### src/rtl/fetch_pkg.sv
// Shared constants and types for the 16-bit MIPS instruction fetch unit.
// FSM state encodings, bus widths and reset values.
package fetch_pkg;

  localparam int FETCH_ADDR_W  = 16;
  localparam int FETCH_INSTR_W = 16;
  localparam int FETCH_PC_INC  = 1;

  typedef enum logic [1:0] {
    IDLE  = 2'd0,
    REQ   = 2'd1,
    STALL = 2'd2,
    DRAIN = 2'd3
  } fetch_state_e;

  localparam logic [FETCH_ADDR_W-1:0]  ADDR_RST  = '0;
  localparam logic [FETCH_INSTR_W-1:0] INSTR_RST = '0;

endpackage

### src/rtl/fetch_unit_if.sv
// Fetch bus: instruction-memory req/ack channel plus the
// valid/ready channel towards decode.
interface fetch_unit_if
  import fetch_pkg::*;
#(
  parameter int ADDR_W  = FETCH_ADDR_W,
  parameter int INSTR_W = FETCH_INSTR_W
) ();

  logic               imem_req;
  logic [ADDR_W-1:0]  imem_addr;
  logic               imem_ack;
  logic [INSTR_W-1:0] imem_rdata;

  logic               instr_valid;
  logic [INSTR_W-1:0] instr;
  logic [ADDR_W-1:0]  instr_pc;
  logic               instr_ready;

  modport master (
    output imem_req,
    output imem_addr,
    input  imem_ack,
    input  imem_rdata,
    output instr_valid,
    output instr,
    output instr_pc,
    input  instr_ready
  );

  modport slave (
    input  imem_req,
    input  imem_addr,
    output imem_ack,
    output imem_rdata,
    input  instr_valid,
    input  instr,
    input  instr_pc,
    output instr_ready
  );

endinterface

### src/rtl/fetch_out_buf.sv
// Single-entry valid/ready holding register between fetch and decode.
// Flush beats load beats fire; load during fire keeps full throughput.
module fetch_out_buf
  import fetch_pkg::*;
#(
  parameter int ADDR_W  = FETCH_ADDR_W,
  parameter int INSTR_W = FETCH_INSTR_W
) (
  input  logic               clk,
  input  logic               rst,
  input  logic               load_i,
  input  logic               fire_i,
  input  logic               flush_i,
  input  logic [INSTR_W-1:0] data_i,
  input  logic [ADDR_W-1:0]  pc_i,
  output logic               valid_o,
  output logic [INSTR_W-1:0] instr_o,
  output logic [ADDR_W-1:0]  pc_o
);

  logic               valid_q, valid_d;
  logic [INSTR_W-1:0] instr_q, instr_d;
  logic [ADDR_W-1:0]  pc_q, pc_d;

  always_comb begin
    valid_d = valid_q;
    instr_d = instr_q;
    pc_d    = pc_q;
    unique case (1'b1)
      flush_i: valid_d = 1'b0;
      load_i: begin
        valid_d = 1'b1;
        instr_d = data_i;
        pc_d    = pc_i;
      end
      fire_i:  valid_d = 1'b0;
      default: ;
    endcase
  end

  always_ff @(posedge clk) begin
    if (rst) begin
      valid_q <= 1'b0;
      instr_q <= INSTR_W'(INSTR_RST);
      pc_q    <= ADDR_W'(ADDR_RST);
    end else begin
      valid_q <= valid_d;
      instr_q <= instr_d;
      pc_q    <= pc_d;
    end
  end

  assign valid_o = valid_q;
  assign instr_o = instr_q;
  assign pc_o    = pc_q;

endmodule

### src/rtl/fetch_unit.sv
// Instruction-fetch sequencer: drives the PC, issues imem requests,
// handles redirects (draining an in-flight request) and feeds decode.
module fetch_unit
  import fetch_pkg::*;
#(
  parameter int ADDR_W  = FETCH_ADDR_W,
  parameter int INSTR_W = FETCH_INSTR_W,
  parameter int PC_INC  = FETCH_PC_INC
) (
  input  logic              clk,
  input  logic              rst,
  input  logic [ADDR_W-1:0] pc_cur,
  output logic [ADDR_W-1:0] pc_next,
  input  logic              redirect_valid,
  input  logic [ADDR_W-1:0] redirect_target,
  fetch_unit_if.master      bus
);

  fetch_state_e      state_q, state_d;
  logic              req_q, req_d;
  logic [ADDR_W-1:0] addr_q, addr_d;

  logic               ack;
  logic               fire;
  logic               buf_load;
  logic               buf_valid;
  logic [INSTR_W-1:0] buf_instr;
  logic [ADDR_W-1:0]  buf_pc;
  logic [ADDR_W-1:0]  pc_inc;

  // An ack with no request outstanding is a protocol error and is dropped.
  assign ack    = req_q & bus.imem_ack;
  assign fire   = buf_valid & bus.instr_ready;
  assign pc_inc = pc_cur + ADDR_W'(PC_INC);

  always_ff @(posedge clk) begin
    if (rst) begin
      state_q <= IDLE;
      req_q   <= 1'b0;
      addr_q  <= ADDR_W'(ADDR_RST);
    end else begin
      state_q <= state_d;
      req_q   <= req_d;
      addr_q  <= addr_d;
    end
  end

  always_comb begin
    state_d = state_q;
    unique case (state_q)
      IDLE: begin
        if (!redirect_valid) state_d = REQ;
      end
      REQ: begin
        if (redirect_valid)
          state_d = (req_q && !ack) ? DRAIN : IDLE;
        else if (!req_q && buf_valid && !bus.instr_ready)
          state_d = STALL;
      end
      STALL: begin
        if (redirect_valid) state_d = IDLE;
        else if (fire)      state_d = REQ;
      end
      DRAIN: begin
        if (redirect_valid) state_d = ack ? IDLE : DRAIN;
        else if (ack)       state_d = REQ;
      end
      default: state_d = IDLE;
    endcase
  end

  always_comb begin
    req_d    = 1'b0;
    addr_d   = addr_q;
    buf_load = 1'b0;
    pc_next  = pc_cur;
    if (!rst) begin
      if (redirect_valid)
        pc_next = redirect_target;
      else if (state_q == REQ && ack)
        pc_next = pc_inc;
    end
    unique case (state_q)
      IDLE: begin
        if (!redirect_valid) begin
          req_d  = 1'b1;
          addr_d = pc_cur;
        end
      end
      REQ: begin
        if (redirect_valid) begin
          req_d = req_q && !ack;
        end else if (req_q) begin
          // Accepted ack: one idle cycle, then fetch the next word.
          req_d    = !ack;
          buf_load = ack;
          if (ack) addr_d = pc_inc;
        end else begin
          req_d = !(buf_valid && !bus.instr_ready);
        end
      end
      STALL: begin
        if (!redirect_valid && fire) begin
          req_d  = 1'b1;
          addr_d = pc_cur;
        end
      end
      DRAIN: begin
        req_d = !ack;
        if (!redirect_valid && ack) addr_d = pc_cur;
      end
      default: ;
    endcase
  end

  fetch_out_buf #(
    .ADDR_W  (ADDR_W),
    .INSTR_W (INSTR_W)
  ) u_out_buf (
    .clk     (clk),
    .rst     (rst),
    .load_i  (buf_load),
    .fire_i  (fire),
    .flush_i (redirect_valid),
    .data_i  (bus.imem_rdata),
    .pc_i    (addr_q),
    .valid_o (buf_valid),
    .instr_o (buf_instr),
    .pc_o    (buf_pc)
  );

  assign bus.imem_req    = req_q;
  assign bus.imem_addr   = addr_q;
  assign bus.instr_valid = buf_valid;
  assign bus.instr       = buf_instr;
  assign bus.instr_pc    = buf_pc;

endmodule

### src/flat_wrapper.sv
// flat-port wrapper written by rule: the top's interface ports become plain ports
module fetch_unit_flat import fetch_pkg::*;
#(
  parameter int ADDR_W  = FETCH_ADDR_W,
  parameter int INSTR_W = FETCH_INSTR_W,
  parameter int PC_INC  = FETCH_PC_INC
)
  (clk, rst, pc_cur, pc_next, redirect_valid, redirect_target, bus_imem_req, bus_imem_addr, bus_imem_ack, bus_imem_rdata, bus_instr_valid, bus_instr, bus_instr_pc, bus_instr_ready);
  fetch_unit_if #(.ADDR_W(ADDR_W), .INSTR_W(INSTR_W)) bus_i ();
  input  logic clk;
  input  logic rst;
  input  logic [ADDR_W-1:0] pc_cur;
  output logic [ADDR_W-1:0] pc_next;
  input  logic redirect_valid;
  input  logic [ADDR_W-1:0] redirect_target;
  output wire logic [$bits(bus_i.imem_req)-1:0] bus_imem_req;
  output wire logic [$bits(bus_i.imem_addr)-1:0] bus_imem_addr;
  input wire logic [$bits(bus_i.imem_ack)-1:0] bus_imem_ack;
  input wire logic [$bits(bus_i.imem_rdata)-1:0] bus_imem_rdata;
  output wire logic [$bits(bus_i.instr_valid)-1:0] bus_instr_valid;
  output wire logic [$bits(bus_i.instr)-1:0] bus_instr;
  output wire logic [$bits(bus_i.instr_pc)-1:0] bus_instr_pc;
  input wire logic [$bits(bus_i.instr_ready)-1:0] bus_instr_ready;
  assign bus_imem_req = bus_i.imem_req;
  assign bus_imem_addr = bus_i.imem_addr;
  assign bus_i.imem_ack = bus_imem_ack;
  assign bus_i.imem_rdata = bus_imem_rdata;
  assign bus_instr_valid = bus_i.instr_valid;
  assign bus_instr = bus_i.instr;
  assign bus_instr_pc = bus_i.instr_pc;
  assign bus_i.instr_ready = bus_instr_ready;
  fetch_unit #(.ADDR_W(ADDR_W), .INSTR_W(INSTR_W), .PC_INC(PC_INC)) u_core (.clk(clk), .rst(rst), .pc_cur(pc_cur), .pc_next(pc_next), .redirect_valid(redirect_valid), .redirect_target(redirect_target), .bus(bus_i));
endmodule
### config.mk
export PLATFORM = ihp-sg13g2
export DESIGN_NAME = fetch_unit_flat
export DESIGN_NICKNAME = d
export VERILOG_FILES = /design/src/rtl/fetch_pkg.sv /design/src/rtl/fetch_unit_if.sv /design/src/rtl/fetch_out_buf.sv /design/src/rtl/fetch_unit.sv /design/src/flat_wrapper.sv
export SDC_FILE = /design/constraint.sdc
export NUM_CORES = 1
export LEC_CHECK = 0
export ABC_CLOCK_PERIOD_IN_PS = 1900
export BUFFER_PORTS_ARGS = -buffer_cell sg13g2_buf_2
export CAP_MARGIN = 20
export CORE_AREA = 20 20 126 129
export CTS_BUF_LIST = sg13g2_buf_4 sg13g2_buf_8
export DETAILED_ROUTE_END_ITERATION = 8
export DIE_AREA = 0 0 146 149
export HOLD_SLACK_MARGIN = 0.05
export PLACE_DENSITY_LB_ADDON = 0.3
export SLEW_MARGIN = 15
export SYNTH_ARGS = -nofsm -noshare
export SYNTH_HDL_FRONTEND = slang
export SYNTH_SLANG_ARGS = --single-unit
### constraint.sdc
create_clock -name clk -period 1.9 [get_ports clk]
set_clock_uncertainty 0.1 [all_clocks]
set_input_delay 0.38 -clock clk [delete_from_list [all_inputs] [get_ports clk]]
set_output_delay 0.38 -clock clk [all_outputs]
set_load 0.02 [all_outputs]
### ihp-sg13g2_excerpts/config.mk
# From ihp-sg13g2/config.mk (excerpt)
# The design's config.mk overrides what is set with ?=.
export DONT_USE_CELLS += \
sg13g2_lgcp_1 \
sg13g2_sighold \
sg13g2_slgcp_1 \
sg13g2_dfrbp_2
export CORE_MARGIN ?= 17.5
export PLACE_DENSITY ?= 0.65
export MIN_ROUTING_LAYER    ?= Metal2
export MAX_ROUTING_LAYER    ?= Metal5
### ihp-sg13g2_excerpts/tech.lef
# From ihp-sg13g2/lef/sg13g2_tech.lef (excerpt)
LAYER Metal2
  TYPE ROUTING ;
  DIRECTION VERTICAL ;
  PITCH 0.48 ;
  WIDTH 0.20 ;
END Metal2
LAYER Metal3
  TYPE ROUTING ;
  DIRECTION HORIZONTAL ;
  PITCH 0.42 ;
  WIDTH 0.20 ;
END Metal3
LAYER Metal4
  TYPE ROUTING ;
  DIRECTION VERTICAL ;
  PITCH 0.48 ;
  WIDTH 0.20 ;
END Metal4
LAYER Metal5
  TYPE ROUTING ;
  DIRECTION HORIZONTAL ;
  PITCH 0.42 ;
  WIDTH 0.20 ;
END Metal5
# From ihp-sg13g2/lef/sg13g2_stdcell.lef (excerpt)
SITE CoreSite
  CLASS CORE ;
  SIZE 0.48 BY 3.78 ;
END CoreSite
### ihp-sg13g2_excerpts/setRC.tcl
# From ihp-sg13g2/setRC.tcl (excerpt)
# kohm/um and pF/um, for estimates until the routed wires are extracted.
set_layer_rc -layer Metal2 -resistance 2.53519E-03 -capacitance 1.69121E-04
set_layer_rc -layer Metal3 -resistance 1.54329E-03 -capacitance 1.82832E-04
set_layer_rc -layer Metal4 -resistance 6.31424E-04 -capacitance 1.66454E-04
set_layer_rc -layer Metal5 -resistance 6.84051E-04 -capacitance 8.57431E-05
set_wire_rc -signal -resistance 2.07259E-03 -capacitance 1.73072E-04
set_wire_rc -clock -resistance 2.48603E-03 -capacitance 1.44812E-04
### ihp-sg13g2_excerpts/cells.lib
/* Parts of the Liberty data used for synthesis and timing (excerpt, values as in the source). It
   holds, for a selection of cell families, the type with the most total area after synthesis (run
   1). It also covers part of the worst setup path after layout (run 1). Delay tables are given for
   some arcs of that path, cut to the rows and columns near its slews and loads. Where several
   tables fit an arc's edges, the slowest sets its delay; tables that set no delay on this path are
   left out. Everything else is left out. */
/* ihp-sg13g2/lib/sg13g2_stdcell_typ_1p20V_25C.lib */
library (sg13g2_stdcell_typ_1p20V_25C) {
  delay_model : table_lookup;
  capacitive_load_unit (1,pf);
  leakage_power_unit : "1pW";
  time_unit : "1ns";
  voltage_unit : "1V";
  nom_temperature : 25;
  nom_voltage : 1.2;
  operating_conditions (sg13g2_stdcell_typ_1p20V_25C) {
    process : 1;
    temperature : 25;
    voltage : 1.2;
  }
  lu_table_template (TIMING_DELAY_7x7ds1) {
    variable_1 : input_net_transition;
    variable_2 : total_output_net_capacitance;
  }
  cell (sg13g2_a21oi_1) {
    area : 9.072;
    cell_leakage_power : 114.477;
    pin (Y) {
      direction : "output";
      function : "!((A1*A2)+B1)";
    }
    pin (A1) {
      direction : "input";
      capacitance : 0.00301392;
    }
    pin (A2) {
      direction : "input";
      capacitance : 0.00304949;
    }
    pin (B1) {
      direction : "input";
      capacitance : 0.00287829;
    }
  }
  cell (sg13g2_a21oi_2) {
    area : 14.5152;
    pin (Y) {
      direction : "output";
      function : "!((A1*A2)+B1)";
      timing () {
        related_pin : "A1";
        timing_sense : negative_unate;
        timing_type : combinational;
        cell_rise (TIMING_DELAY_7x7ds1) {
          index_1 ("0.0186, 0.0966, 0.174, 0.3294");
          index_2 ("0.001, 0.0468");
          values ( \
            "0.0426892, 0.17852", \
            "0.0672979, 0.210893", \
            "0.0802396, 0.238021", \
            "0.0951889, 0.285704" \
          );
        }
      }
    }
    pin (A1) {
      direction : "input";
      capacitance : 0.00581304;
    }
    pin (A2) {
      direction : "input";
      capacitance : 0.00608028;
    }
    pin (B1) {
      direction : "input";
      capacitance : 0.00564011;
    }
  }
  cell (sg13g2_a221oi_1) {
    area : 14.5152;
    pin (Y) {
      direction : "output";
      function : "!((A1*A2)+(B1*B2)+C1)";
      timing () {
        related_pin : "C1";
        timing_sense : negative_unate;
        timing_type : combinational;
        when : "(!A1 * !A2 * B1 * !B2)";
        cell_fall (TIMING_DELAY_7x7ds1) {
          index_1 ("0.0186, 0.0966");
          index_2 ("0.001, 0.0234, 0.039");
          values ( \
            "0.0251661, 0.0766591, 0.111326", \
            "0.0502462, 0.123242, 0.160686" \
          );
        }
      }
    }
    pin (A1) {
      direction : "input";
      capacitance : 0.00296655;
    }
    pin (A2) {
      direction : "input";
      capacitance : 0.00300247;
    }
    pin (B1) {
      direction : "input";
      capacitance : 0.00292453;
    }
    pin (B2) {
      direction : "input";
      capacitance : 0.00302059;
    }
    pin (C1) {
      direction : "input";
      capacitance : 0.0028559;
    }
  }
  cell (sg13g2_buf_16) {
    area : 45.36;
    pin (X) {
      direction : "output";
      function : "A";
      timing () {
        related_pin : "A";
        timing_sense : positive_unate;
        timing_type : combinational;
        cell_rise (TIMING_DELAY_7x7ds1) {
          index_1 ("0.0186, 0.0966, 0.174");
          index_2 ("0.001, 0.3744, 0.624");
          values ( \
            "0.0559696, 0.129942, 0.174003", \
            "0.09361, 0.168776, 0.212744", \
            "0.118026, 0.195208, 0.238981" \
          );
        }
      }
    }
    pin (A) {
      direction : "input";
      capacitance : 0.0170499;
    }
  }
  cell (sg13g2_buf_2) {
    area : 9.072;
    pin (X) {
      direction : "output";
      function : "A";
      timing () {
        related_pin : "A";
        timing_sense : positive_unate;
        timing_type : combinational;
        cell_fall (TIMING_DELAY_7x7ds1) {
          index_1 ("0.0186, 0.0966, 0.174, 0.3294");
          index_2 ("0.001, 0.0468, 0.078");
          values ( \
            "0.0610477, 0.122568, 0.157706", \
            "0.0973287, 0.160149, 0.195372", \
            "0.121182, 0.185907, 0.221283", \
            "0.154834, 0.224317, 0.259635" \
          );
        }
      }
    }
    pin (A) {
      direction : "input";
      capacitance : 0.00261926;
    }
  }
  cell (sg13g2_dfrbpq_1) {
    area : 48.9888;
    cell_leakage_power : 510.516;
    pin (Q) {
      direction : "output";
      function : "IQ";
    }
    pin (CLK) {
      direction : "input";
      capacitance : 0.00276968;
    }
    pin (D) {
      direction : "input";
      capacitance : 0.00141962;
    }
    pin (RESET_B) {
      direction : "input";
      capacitance : 0.00508666;
    }
    ff (IQ,IQN) {
      clear : "RESET_B'";
      clocked_on : "CLK";
      next_state : "D";
    }
  }
  cell (sg13g2_nand2_1) {
    area : 7.2576;
    cell_leakage_power : 81.2456;
    pin (Y) {
      direction : "output";
      function : "!(A*B)";
    }
    pin (A) {
      direction : "input";
      capacitance : 0.00288593;
    }
    pin (B) {
      direction : "input";
      capacitance : 0.00297812;
    }
  }
  cell (sg13g2_nand4_1) {
    area : 10.8864;
    pin (Y) {
      direction : "output";
      function : "!(A*B*C*D)";
      timing () {
        related_pin : "D";
        timing_sense : negative_unate;
        timing_type : combinational;
        cell_fall (TIMING_DELAY_7x7ds1) {
          index_1 ("0.0186, 0.0966");
          index_2 ("0.001, 0.0234");
          values ( \
            "0.0829563, 0.26089", \
            "0.108794, 0.289985" \
          );
        }
      }
    }
    pin (A) {
      direction : "input";
      capacitance : 0.00287103;
    }
    pin (B) {
      direction : "input";
      capacitance : 0.00301034;
    }
    pin (C) {
      direction : "input";
      capacitance : 0.00302907;
    }
    pin (D) {
      direction : "input";
      capacitance : 0.00299934;
    }
  }
  cell (sg13g2_nor2_1) {
    area : 7.2576;
    cell_leakage_power : 82.9235;
    pin (Y) {
      direction : "output";
      function : "!(A+B)";
    }
    pin (A) {
      direction : "input";
      capacitance : 0.00304068;
    }
    pin (B) {
      direction : "input";
      capacitance : 0.00291906;
    }
  }
  cell (sg13g2_nor3_2) {
    area : 16.3296;
    pin (Y) {
      direction : "output";
      function : "!(A+B+C)";
      timing () {
        related_pin : "A";
        timing_sense : negative_unate;
        timing_type : combinational;
        cell_rise (TIMING_DELAY_7x7ds1) {
          index_1 ("0.0186, 0.0966, 0.174");
          index_2 ("0.001, 0.0468");
          values ( \
            "0.0698204, 0.274513", \
            "0.0948904, 0.301871", \
            "0.109775, 0.323608" \
          );
        }
      }
    }
    pin (A) {
      direction : "input";
      capacitance : 0.00575969;
    }
    pin (B) {
      direction : "input";
      capacitance : 0.0057518;
    }
    pin (C) {
      direction : "input";
      capacitance : 0.00557185;
    }
  }
  cell (sg13g2_o21ai_1) {
    area : 9.072;
    cell_leakage_power : 126.64;
    pin (Y) {
      direction : "output";
      function : "!((A1+A2)*B1)";
    }
    pin (A1) {
      direction : "input";
      capacitance : 0.00337155;
    }
    pin (A2) {
      direction : "input";
      capacitance : 0.0033406;
    }
    pin (B1) {
      direction : "input";
      capacitance : 0.00320963;
    }
  }
}
---- Word level (Yosys, flattened, before mapping) ----
Cells that the tools add are included.
word-level totals
  word-level logic and storage cells ...... 67
  flip-flop bits (word level) ............. 52
  output and inout port bits .............. 66
cells by class
  bitwise logic cells ..................... 2
  eq/ne operators ......................... 12
  reductions and logical operators ........ 17
  $add $sub $neg .......................... 1
  mux-type cells .......................... 29
operators with widths
  kind                   number
  $mux 16                9
  $pmux 16 s4            1
  $mux 2                 9
  $add 16x1->16 const B  1
  $ne 3x2->1 const B     3
  $ne 2x1->1 const B     4
  $pmux 2 s4             1
  $logic_and 1x1->1      7
  $mux 1                 7
  $reduce_and 6->1       1
  $logic_not 1->1        5
  $eq 2x2->1 const B     2
  $ne 2x2->1 const B     2
  $pmux 1 s4             1
  $reduce_and 4->1       1
  $and 1x1->1            2
  $eq 2x1->1 const B     1
  $logic_not 2->1        1
  $pmux 1 s2             1
  $reduce_bool 2->1      1
  $reduce_or 2->1        1

---- Depth between registers and ports, before layout ----
Gate-level depths: netlist (run 1).
  depth after elaboration ................. 6
  mapped depth ............................ 8
  depth with buffers taken out ............ 5

---- Hierarchy ----
A second synthesis (run 1) with hierarchy kept.
second synthesis, totals
  cells, all modules ...................... 406
  area total of the unflattened synthesis .. 6048.9 µm²
modules (own cells, without submodules)
  module         area an instance (µm²)  seq. area each (µm²)  instances  cells each
  fetch_unit     3203.9                  930.8                 1          261
  fetch_out_buf  2845.0                  1616.6                1          145

---- Worst setup path after synthesis (run 1) ----
OpenSTA, ideal clock, no wires.
  path kind ............................... input port to output port
  start point ............................. in pc_cur[0]
  end point ............................... out pc_next[15]
  slack ................................... 35 ps
  path buffers ............................ 2
  data arrival time ....................... 1385 ps
  cell stages on the path ................. 7
  cell sequence ........................... buf_8 > nand4_1 > buf_4 > nor3_2 > nand3_1 > mux2_1 > a221oi_1
on the way
  cells in the longest elaborated chain, start to end .. 4
RTL lines
  element          RTL line            text
  start, declared  flat_wrapper.sv:12  input logic [ADDR_W-1:0] pc_cur;
  $add 16x1->16    fetch_unit.sv:34    assign pc_inc = pc_cur + ADDR_W'(PC_INC);
  $mux 16          fetch_unit.sv:80    else if (state_q == REQ && ack)
  $mux 16          fetch_unit.sv:78    if (redirect_valid)
  $mux 16          fetch_unit.sv:77    if (!rst) begin
  end, declared    flat_wrapper.sv:13  output logic [ADDR_W-1:0] pc_next;
No other way between the ends.

---- Worst setup path in the final report (run 1) ----
  start point ............................. in pc_cur[1]
  end point ............................... out pc_next[5]
Same word-level chain as after synthesis.

---- Cells and area after synthesis (run 1), for the excerpt's cell types ----
instances and area
  cell              number  area (µm²)
  dfrbpq_1          52      2547.4
  nand2_1           90      653.2
  a21oi_1           56      508.0
  o21ai_1           24      217.7
  nor2_1            29      210.5
  a221oi_1          7       101.6
  nand4_1           3       32.7
  nor3_2            1       16.3
  buf_2             1       9.1
  other types (22)  140     1436.6
  all cells         403     5733.1

---- Cell delays on the worst setup path of the routed design (run 1) ----
Loads are pin plus wire capacitance. Wire resistance can move a delay away from a plain table lookup.
launch
  path kind ............................... input port to output port
  input arrival ........................... 0.3800 ns
arc by arc
  cell      timing arc  edge in and out  wire delay to the input (ns)  input transition (ns)  fanout  load (pF)  cell delay (ns)  arrival at the output (ns)
  buf_16    A->X        rise->rise       0.0003                        0.0006                 2       0.0103     0.0491           0.4294
  nand4_1   D->Y        rise->fall       0.0001                        0.0158                 1       0.0060     0.1217           0.5512
  buf_2     A->X        fall->fall       0.0000                        0.1007                 3       0.0203     0.1249           0.6761
  nor3_2    A->Y        fall->rise       0.0004                        0.0447                 6       0.0244     0.1830           0.8595
  buf_2     A->X        rise->rise       0.0002                        0.1863                 4       0.0181     0.1477           1.0074
  nand4_1   D->Y        rise->fall       0.0001                        0.0522                 1       0.0089     0.1573           1.1648
  a21oi_2   A1->Y       fall->rise       0.0001                        0.1420                 1       0.0061     0.0919           1.2568
  a221oi_1  C1->Y       rise->fall       0.0001                        0.0584                 1       0.0036     0.0453           1.3022
  buf_2     A->X        fall->fall       0.0000                        0.0773                 1       0.0253     0.1212           1.4235
at the end point
  data arrival time ....................... 1.4238 ns
  data required time ...................... 1.4200 ns
  slack ................................... -0.0038 ns

==> reports/qor.txt, run 1 <==
max-fanout violation count: 0
DP Wirelength: 11400 um
biggest area consumer among synthesized cells: dfrbpq_1
Hold Path Depth: 2
Sink Count: 52
CP required: 1420 ps
routed vias/inst: 5.51
Post-Route WL: 13900 um
die height: 149 um
Initial Util: 0.513
nets: 666
Final Max Tran Viols: 0
fillers: 619
vias in the first global route: 3433
PnR worst setup slack: -3.80 ps
CP arrival: 1420 ps
maximum VDD drop: 2.71 mV
crit path buf inv count: 4
CTS H-tree lvls: 3
fin util: 0.681
Critical Path Stages: 9
DRC viols: 0
Synth Register Bits: 52
R2R cell count: 8
hold buffers post-CTS: 0
crit path cell chain: buf_16 > nand4_1 > buf_2 > nor3_2 > buf_2 > nand4_1 > a21oi_2 > a221oi_1 > buf_2
initial DRC count: 235
Final Cycle Share: 1.00
total power: 2.39 mW
CTS buffer count: 9
critical path's most frequent cell: buf_2
number of diodes: 0
share of cells above drive strength 1: 0.236
Tap Cells: 0
antenna violation net count after detailed routing: 0
vias post-DR: 3388
Final Setup Violations: 2
Synth cell types: 31
Post-Syn Instances: 403
largest net degree at the start of global routing: 9
syn avg cell area: 14.2 um2
RD Place Congestion: 0.572
I/O pins: 119
cell family with most CP delay: simple AND/OR/NAND/NOR gates
Lkg Pwr: 252 nW
max-cap violation count: 0
final setup TNS: -4.31 ps
Yosys Warn Count: 1
Mapped Area: 5730 um2
kind of critical path: in2out
final hold slack: 200 ps
failing checks: setup timing
critical-path maximum fanout: 6
Worst Tran Pin Value: 361 ps
pwr dens: 314 nW/um2
post-synthesis sequential area ratio: 0.444
Clock Path Buffers: 2
CTS tree: done
RSZ-0062 raised after global routing: true
Clk Latency, worst-skew pair: 240 ps
initial antenna violation count: 0
Rows: 28
Die ar.: 21800 um2
Worst-path clk slew: 50 ps
Max-slew headroom: 0.856
total track usage: 0.0867
Avg WL per Cell: 22.6 um
peak per-stage delay on the critical path: 180 ps
first drt pass iteration count: 4
Synth area leaders: dfrbpq_1, nand2_1, a21oi_1
fmax: 0.525 GHz
outcome: finished, violations left
grt ovf: 0
Min-Delay Path Class: reg2reg
Die Wd: 146 um
share of the synthesized area in the top cell type: 0.444
Root Buffer: buf_4
startpoint types: input pin
Final Hold Fails: 0
Area growth, synth to finish: 32.7%
Worst path slowest cell: nor3_2
Core ar.: 11200 um2
crit path capture type: primary output
first-pass GRT wire length: 21500 um
fin crit period: 1900 ps
Port Buffers: 118
[stage by stage]
stage / setup WS (ps) / cell area [um2] / cells
2_1_floorplan: 34.8 / 6100 / 454
3_3_place_gp: 26.4 / 7320 / 599
5_1_grt: -74.7 / 7610 / 615
4_1_cts: 20.9 / 7480 / 613
6_report: -3.80 / 7610 / 615
3_5_place_dp: 30.1 / 7320 / 599
[synthesized netlist by cell type (all sizes together)]
cell type	n
a21o	4
a21oi	56
a221oi	7
a22oi	12
and2	3
buf	28
dfrbpq	52
dlygate4sd1	2
inv	13
mux2	6
nand2	92
nand2b	9
nand3	12
nand4	3
nor2	29
nor2b	7
nor3	15
nor4	6
o21ai	24
or2	4
or3	2
or4	2
tiehi	1
xnor2	9
xor2	5
[flip-flops by register name (all words and copies together), names as in the netlist]
| signal | count |
|---|---|
| u_core.bus.imem_req | 1 |
| u_core.u_out_buf.valid_o | 1 |
| u_core.u_out_buf.instr_o | 16 |
| u_core.u_out_buf.pc_o | 16 |
| u_core.bus.imem_addr | 16 |
| u_core.state_q | 2 |
[kinds of logic (layout without fill, tap and decap cells)]
family / Yosys count / count (layout) / share of synthesized area
AOI/OAI and AO/OA: 103 / 103 / 0.176
and+or+nand+nor: 184 / 184 / 0.261
muxes: 6 / 6 / 0.0193
buffers and inverters: 43 / 204 / 0.0623
DFF: 52 / 52 / 0.444
other: 1 / 52 / 0.00127
xor gates and xnor gates: 14 / 14 / 0.0354
[repair_timing]
action	in CTS	in global routing
pin swaps	1	4
hold endpoints to repair	0	0
resized for setup	2	13
endpoints found under the setup margin	9	11
setup buffers	1	2
[power breakdown]
group / internal [mW] / switching, mW / total (mW)
clock network: 0.181 / 0.240 / 0.422
registers: 1.54 / 0.0286 / 1.57
logic: 0.160 / 0.236 / 0.396
total: 1.89 / 0.505 / 2.39
[placed cells by master, fill, tap and decap left out, types with 2 or more instances in the layout]
master,Yosys,layout
buf_8,1,3
inv_1,13,16
nand2_2,2,3
xor2_1,5,5
nor4_1,6,4
tiehi,1,52
buf_1,21,55
or4_1,2,2
dfrbpq_1,52,50
nand2_1,90,89
xnor2_1,9,9
a21o_1,4,4
dfrbpq_2,0,2
nor3_1,14,14
nor2b_1,7,7
buf_2,1,119
a22oi_1,12,12
or3_1,2,2
a21oi_1,56,55
nand4_1,3,3
nor4_2,0,2
mux2_1,5,5
or2_1,4,3
nand2b_1,9,8
nand3_1,12,12
a221oi_1,7,7
buf_4,5,9
o21ai_1,24,24
and2_1,3,3
nor2_1,29,29
[worst register-to-register path, stage by stage, from the launching register on]
cell      delay (ps)
dfrbpq_2         220
nand2_2          100
buf_1            130
or2_2            190
buf_1            110
nand2b_1         220
buf_1            200
nand2_1           70
a21oi_1           70
[layout make-up]
type,instances,area (um2),share of cell area
Inverter,13,72.6,0.00954
Tie cell,52,377,0.0496
Clock inverter,4,21.8,0.00286
Clock buffer,9,131,0.0172
Timing Repair Buffer,178,1590,0.210
Multi-Input combinational cell,307,2860,0.376
Sequential cell,52,2550,0.335
[metal layers]
metal	vias up	GRT usage	routed length (um)
Metal5	-	0	1
Metal2	1506	0.221	6980
Metal1	1778	-	-
Metal3	102	0.138	6430
Metal4	2	0	496
[path summary, 6_finish.rpt]
path,startpoint,to,slack [ps]
setup / recovery,pc_cur[1],pc_next[5],-4
hold / removal,u_core.u_out_buf.pc_o[12],u_core.u_out_buf.pc_o[12],200
setup reg to reg,u_core.bus.imem_req,u_core.u_out_buf.pc_o[14],360
hold reg to reg,u_core.u_out_buf.pc_o[12],u_core.u_out_buf.pc_o[12],200
(Power assumes the default switching activity.)
==> inputs of run 2 (changes only) <==
--- a/config.mk
+++ b/config.mk
@@ -8,13 +8,14 @@
 export ABC_CLOCK_PERIOD_IN_PS = 1900
 export BUFFER_PORTS_ARGS = -buffer_cell sg13g2_buf_2
 export CAP_MARGIN = 20
-export CORE_AREA = 20 20 126 129
+export CORE_AREA = 20 20 127 130
 export CTS_BUF_LIST = sg13g2_buf_4 sg13g2_buf_8
 export DETAILED_ROUTE_END_ITERATION = 8
-export DIE_AREA = 0 0 146 149
+export DIE_AREA = 0 0 147 150
 export HOLD_SLACK_MARGIN = 0.05
 export PLACE_DENSITY_LB_ADDON = 0.3
 export SLEW_MARGIN = 15
 export SYNTH_ARGS = -nofsm -noshare
 export SYNTH_HDL_FRONTEND = slang
+export SYNTH_HIERARCHICAL = 1
 export SYNTH_SLANG_ARGS = --single-unit
==> run 2 against run 1 <==
Against the previous run:
- the run still ends with setup timing unresolved
- register-to-register slack got worse by 90 ps
- die area grew 1.4%
- via count increased by 1.1%
- critical path depth unchanged
- critical endpoint is now pc_next[7]
- setup slack got worse by 35 ps
- total power is 14% higher
- synthesized area is 5.5% higher
- synthesized cell count up 0.74%
- utilization up 1.5 points
==> reports/qor.txt, run 2 <==
Clock Path Buffers: 2
CP required: 1420 ps
maximum VDD drop: 6.21 mV
first drt pass iteration count: 4
Synth Register Bits: 52
RD Place Congestion: 0.583
share of cells above drive strength 1: 0.265
Clk Latency, worst-skew pair: 230 ps
Initial Util: 0.536
Post-Syn Instances: 406
main combinational cell family by area after synthesis: simple AND/OR/NAND/NOR gates
RSZ-0062 raised after global routing: true
post-synthesis sequential area ratio: 0.421
Worst-path clk slew: 50 ps
Port Buffers: 118
Rows: 28
Post-Route WL: 13600 um
Metal2 Routed Length: 6830 um
max-fanout violation count: 0
Critical Path Source: pc_cur[2]
vias in the first global route: 3453
outcome: finished, violations left
Final Setup Violations: 1
RR Startpoint: u_core/state_q[1]
failing checks: setup timing
kind of critical path: in2out
Sink Count: 52
Final Max Tran Viols: 0
syn avg cell area: 14.9 um2
pwr dens: 349 nW/um2
simple-gate portion of the synthesized area: 0.271
Mapped Area: 6050 um2
reg2reg setup slack: 270 ps
mux contribution to synthesized area: 0.00300
startpoint types: input pin
Synth cell types: 34
pre-CTS setup slack: -38.1 ps
most frequent cells in the layout: buf_2, buf_1, nand2b_1, dfrbpq_1, tiehi
Root Buffer: buf_4
CTS tree: done
Area growth, synth to finish: 29.7%
most numerous cell in the Yosys netlist: nand2b_1
PnR worst setup slack: -38.8 ps
R2R cell count: 9
Hold Path Depth: 2
Min-Delay Path Class: reg2reg
max-cap violation count: 0
grt ovf: 0
crit path capture type: primary output
first-pass GRT wire length: 21100 um
Die ar.: 22100 um2
biggest area consumer among synthesized cells: dfrbpq_1
Compound-Gate Fraction of Synth Area: 0.189
routed vias/inst: 5.47
CP arrival: 1460 ps
share of the synthesized area in the top cell type: 0.421
I/O pins: 119
nets: 677
most common cell after layout, fill and taps aside: buf_2
initial DRC count: 171
Worst Setup EP: pc_next[7]
Core ar.: 11300 um2
Lkg Pwr: 254 nW
Yosys Warn Count: 5
hold buffers post-CTS: 0
die height: 150 um
Die Wd: 147 um
Tap Cells: 0
top post-synthesis cells by count: nand2b_1, dfrbpq_1, nand2_1
number of diodes: 0
routed length on Metal3: 6340 um
Synth area leaders: dfrbpq_1, nand2b_1, o21ai_1
initial antenna violation count: 0
CTS H-tree lvls: 3
DRC viols: 0
Final Cycle Share: 1.02
post-synthesis xor/xnor area fraction: 0.0360
fin crit period: 1940 ps
Avg WL per Cell: 21.8 um
DP Wirelength: 11300 um
Final Hold Fails: 0
critical-path maximum fanout: 3
Worst Tran Pin Value: 332 ps
predominant post-synthesis flop cell: dfrbpq_1
fin util: 0.695
total track usage: 0.0833
Metal4 wire length: 454 um
reg-to-reg endpoint: u_core/u_out_buf/instr_o[5]
largest net degree at the start of global routing: 9
fmax: 0.516 GHz
vias post-DR: 3424
Max-slew headroom: 0.867
CTS buffer count: 9
antenna violation net count after detailed routing: 0
## run 2: cell types whose count changed after synthesis, moves of 4 or more
cell and delta:
mux2_1 -4, and3_1 +5, and2_1 +5, o21ai_1 +14, nor3_1 +5, a22oi_1 -4, nand2_1 -45, a21oi_2 +20
nor4_1 -4, buf_1 -6, a21oi_1 -19, nand3_1 -5, nand2b_1 +44
## run 2: timing repair
item | in CTS | in global routing
pin swaps | 4 | 15
gates resized for setup | 2 | 12
setup endpoints to repair | 3 | 11
setup buffers | 4 | 3
## run 2: kinds of logic (layout without fill, tap and decap cells)
family | Yosys count | in the layout
DFF | 52 | 52
buffers and inverters | 39 | 209
AOI/OAI and AO/OA | 109 | 109
xor gates and xnor gates | 15 | 15
and+or+nand+nor | 188 | 188
other | 2 | 52
muxes | 1 | 1
## run 2: layer usage
metal,vias up,track usage,share of wire
Metal1,1805,-,-
Metal4,4,0,0.033
Metal3,94,0.136,0.46
Metal5,-,0,0.0011
Metal2,1521,0.206,0.50
## run 2: area by class of cell
type                       instances  area, um2
clock buffer                       9        131
multi-input combinational        313       3050
tie                               52        377
sequential                        52       2550
inverter                          11       59.9
clock inverter                     4       21.8
timing repair buffer             185       1660
fill                             584       3430
## run 2: how the worst min path moves through the flow
stage | from | end | slack, ps
after floorplan | u_core/u_out_buf/instr_o[13] | u_core/u_out_buf/instr_o[13] | 240
after global placement | u_core/u_out_buf/instr_o[10] | u_core/u_out_buf/instr_o[10] | 190
after detailed placement | u_core/u_out_buf/instr_o[6] | u_core/u_out_buf/instr_o[6] | 190
after CTS | u_core/u_out_buf/instr_o[6] | u_core/u_out_buf/instr_o[6] | 210
after global routing | bus_imem_rdata[7] | u_core/u_out_buf/instr_o[7] | 210
final | u_core/u_out_buf/instr_o[6] | u_core/u_out_buf/instr_o[6] | 210
## run 2: through the flow
| step | power (mW) | cell area, um2 | hold WS, ps | instances | setup TNS [ps] |
|---|---|---|---|---|---|
| 2_1_floorplan | 2.09 | 6410 | 238 | 456 | 0 |
| 3_3_place_gp | 2.31 | 7540 | 191 | 606 | -29.9 |
| 3_5_place_dp | 2.34 | 7540 | 195 | 606 | -69.3 |
| 4_1_cts | 2.74 | 7730 | 209 | 623 | 0 |
| 5_1_grt | 2.85 | 7840 | 211 | 626 | -293 |
| 6_report | 2.73 | 7840 | 209 | 626 | -38.8 |
## run 2: power breakdown
group / internal (mW) / switching (mW)
Combinational: 0.277 / 0.382
Sequential: 1.62 / 0.0474
Clock: 0.181 / 0.229
## run 2: critical path, stage by stage
cell and delay (ps):
buf_8 50, nand4_1 110, buf_2 110, buf_2 70
or4_2 250, buf_1 90, or2_1 100, a221oi_1 160
buf_2 140
==> inputs of run 3 (changes only) <==
--- a/config.mk
+++ b/config.mk
@@ -12,8 +12,10 @@
 export CTS_BUF_LIST = sg13g2_buf_4 sg13g2_buf_8
 export DETAILED_ROUTE_END_ITERATION = 8
 export DIE_AREA = 0 0 147 150
+export GPL_TIMING_DRIVEN = 0
 export HOLD_SLACK_MARGIN = 0.05
 export PLACE_DENSITY_LB_ADDON = 0.3
+export REMOVE_ABC_BUFFERS = 1
 export SLEW_MARGIN = 15
 export SYNTH_ARGS = -nofsm -noshare
 export SYNTH_HDL_FRONTEND = slang
==> run 3 against run 2 <==
Against the previous run:
- the run still ends with setup timing unresolved
- clock-buffer cell count unchanged
- utilization rose by 0.29 points
- register-to-register slack better by 110 ps
- critical path depth grew 1
- cell count is 1.4% lower
- hold slack better by 0.54 ps
- combinational power is 2% higher
- first-iteration DRC count grew 56%
- critical path type unchanged
- critical endpoint is now pc_next[6]
==> reports/qor.txt, run 3 (same netlist as run 2, synthesis figures left out) <==
Root Buffer: buf_4
final setup TNS: -6.03 ps
initial antenna violation count: 0
CTS tree: done
Final Setup Violations: 2
share of cells above drive strength 1: 0.293
Final Max Tran Viols: 0
Lkg Pwr: 250 nW
Sink Count: 52
CP arrival: 1420 ps
sw frac: 0.245
maximum VDD drop: 4.64 mV
Worst-path clk slew: 50 ps
PnR worst setup slack: -4.03 ps
vias post-DR: 3404
fmax: 0.525 GHz
final std cells w/o fill: 617
footprint of the multi-input gates: 3050 um2
pwr dens: 351 nW/um2
Post-Route WL: 14400 um
DP Wirelength: 11500 um
CTS H-tree lvls: 3
I/O pins: 119
Clock power frac: 0.152
outcome: finished, violations left
Reg area: 2550 um2
Clock Path Buffers: 2
CP required: 1420 ps
Rows: 28
nets: 668
total power: 2.77 mW
fillers: 596
max-cap violation count: 0
Port Buffers: 118
Worst Tran Pin Value: 220 ps
Avg WL per Cell: 23.4 um
failing checks: setup timing
Die Wd: 147 um
antenna violation net count after detailed routing: 0
vias in the first global route: 3416
routed vias/inst: 5.52
initial DRC count: 266
first drt pass iteration count: 4
first-pass GRT wire length: 21700 um
final hold slack: 209 ps
startpoint types: input pin
largest net degree at the start of global routing: 9
Area growth, synth to finish: 30.2%
Final Hold Fails: 0
Die ar.: 22100 um2
Core ar.: 11300 um2
die height: 150 um
Final Cycle Share: 1.00
grt ovf: 0
NetSw: 677 uW
DRC viols: 0
most frequent cells in the layout: buf_2, nand2b_1, tiehi, dfrbpq_1, nand2_1
Initial Util: 0.536
Clk Latency, worst-skew pair: 230 ps
crit path capture type: primary output
Tap Cells: 0
logic gate share of total power: 0.244
most common cell after layout, fill and taps aside: buf_2
Post-Place Cells: 587
share of power burned in registers: 0.604
fin crit period: 1900 ps
Max-slew headroom: 0.912
number of diodes: 0
total track usage: 0.0875
kind of critical path: in2out
max-fanout violation count: 0
Min-Delay Path Class: reg2reg
critical-path maximum fanout: 7
CTS buffer count: 9
RD Place Congestion: 0.556
RSZ-0062 raised after global routing: true
Internal: 2.09 mW
==> run 3: changes by cell type in the layout (fill, tap and decap cells not counted), sizes merged <==
cell,change
buf,-9
==> run 3: stage by stage <==
step | instance area, um2 | worst slack (ps) | utilization
after floorplan | 6000 | -828 | -
after global placement | 7070 | -1890 | 0.627
after detailed placement | 7370 | -476 | 0.653
after CTS | 7750 | -1.24 | 0.688
after global routing | 7880 | -74.4 | 0.698
final | 7880 | -4.03 | 0.698
==> run 3: path summary, 6_finish.rpt <==
check,startpoint,to,slack [ps],depth (start not counted)
setup / recovery,pc_cur[1],pc_next[6],-4,10
hold / removal,u_core/u_out_buf/instr_o[13],u_core/u_out_buf/instr_o[13],210,2
setup reg to reg,u_core/state_q[1],u_core/u_out_buf/instr_o[4],380,10
hold reg to reg,u_core/u_out_buf/instr_o[13],u_core/u_out_buf/instr_o[13],210,2
==> run 3: timing repair <==
action                                  4_1_cts  5_1_grt
resized for setup                            33        9
endpoints found under the setup margin       40       33
pin swaps                                     6        7
hold buffers                                  0        0
setup buffers                                 8       12
==> run 3: area by class of cell <==
| cell class | count | share of cell area |
|---|---|---|
| Inverter | 11 | 0.00760 |
| Multi-Input combinational cell | 313 | 0.387 |
| Sequential cell | 52 | 0.324 |
| Tie cell | 52 | 0.0479 |
| Clock buffer | 9 | 0.0166 |
| Timing Repair Buffer | 176 | 0.214 |
| Clock inverter | 4 | 0.00276 |
==> run 3: critical path: stages <==
cell,delay [ps]
buf_16,50
nand4_1,140
buf_1,110
nor4_2,150
buf_4,160
buf_8,80
a21o_1,90
a21oi_1,60
a21oi_1,80
buf_2,110
==> run 3: per-layer routing <==
layer,up-vias,GRT usage,wire length [um]
Metal5,-,0,12
Metal4,2,0.00345,553
Metal2,1535,0.218,7500
Metal1,1784,-,-
Metal3,83,0.140,6350
==> run 3: power by group through the flow <==
stage | registers [mW] | logic, mW | clock network, mW
finish | 1.67 | 0.675 | 0.419
global route | 1.68 | 0.737 | 0.467
CTS | 1.67 | 0.648 | 0.435
detailed placement | 1.69 | 0.618 | 0
global placement | 1.70 | 0.569 | 0
floorplan | 1.74 | 0.298 | 0
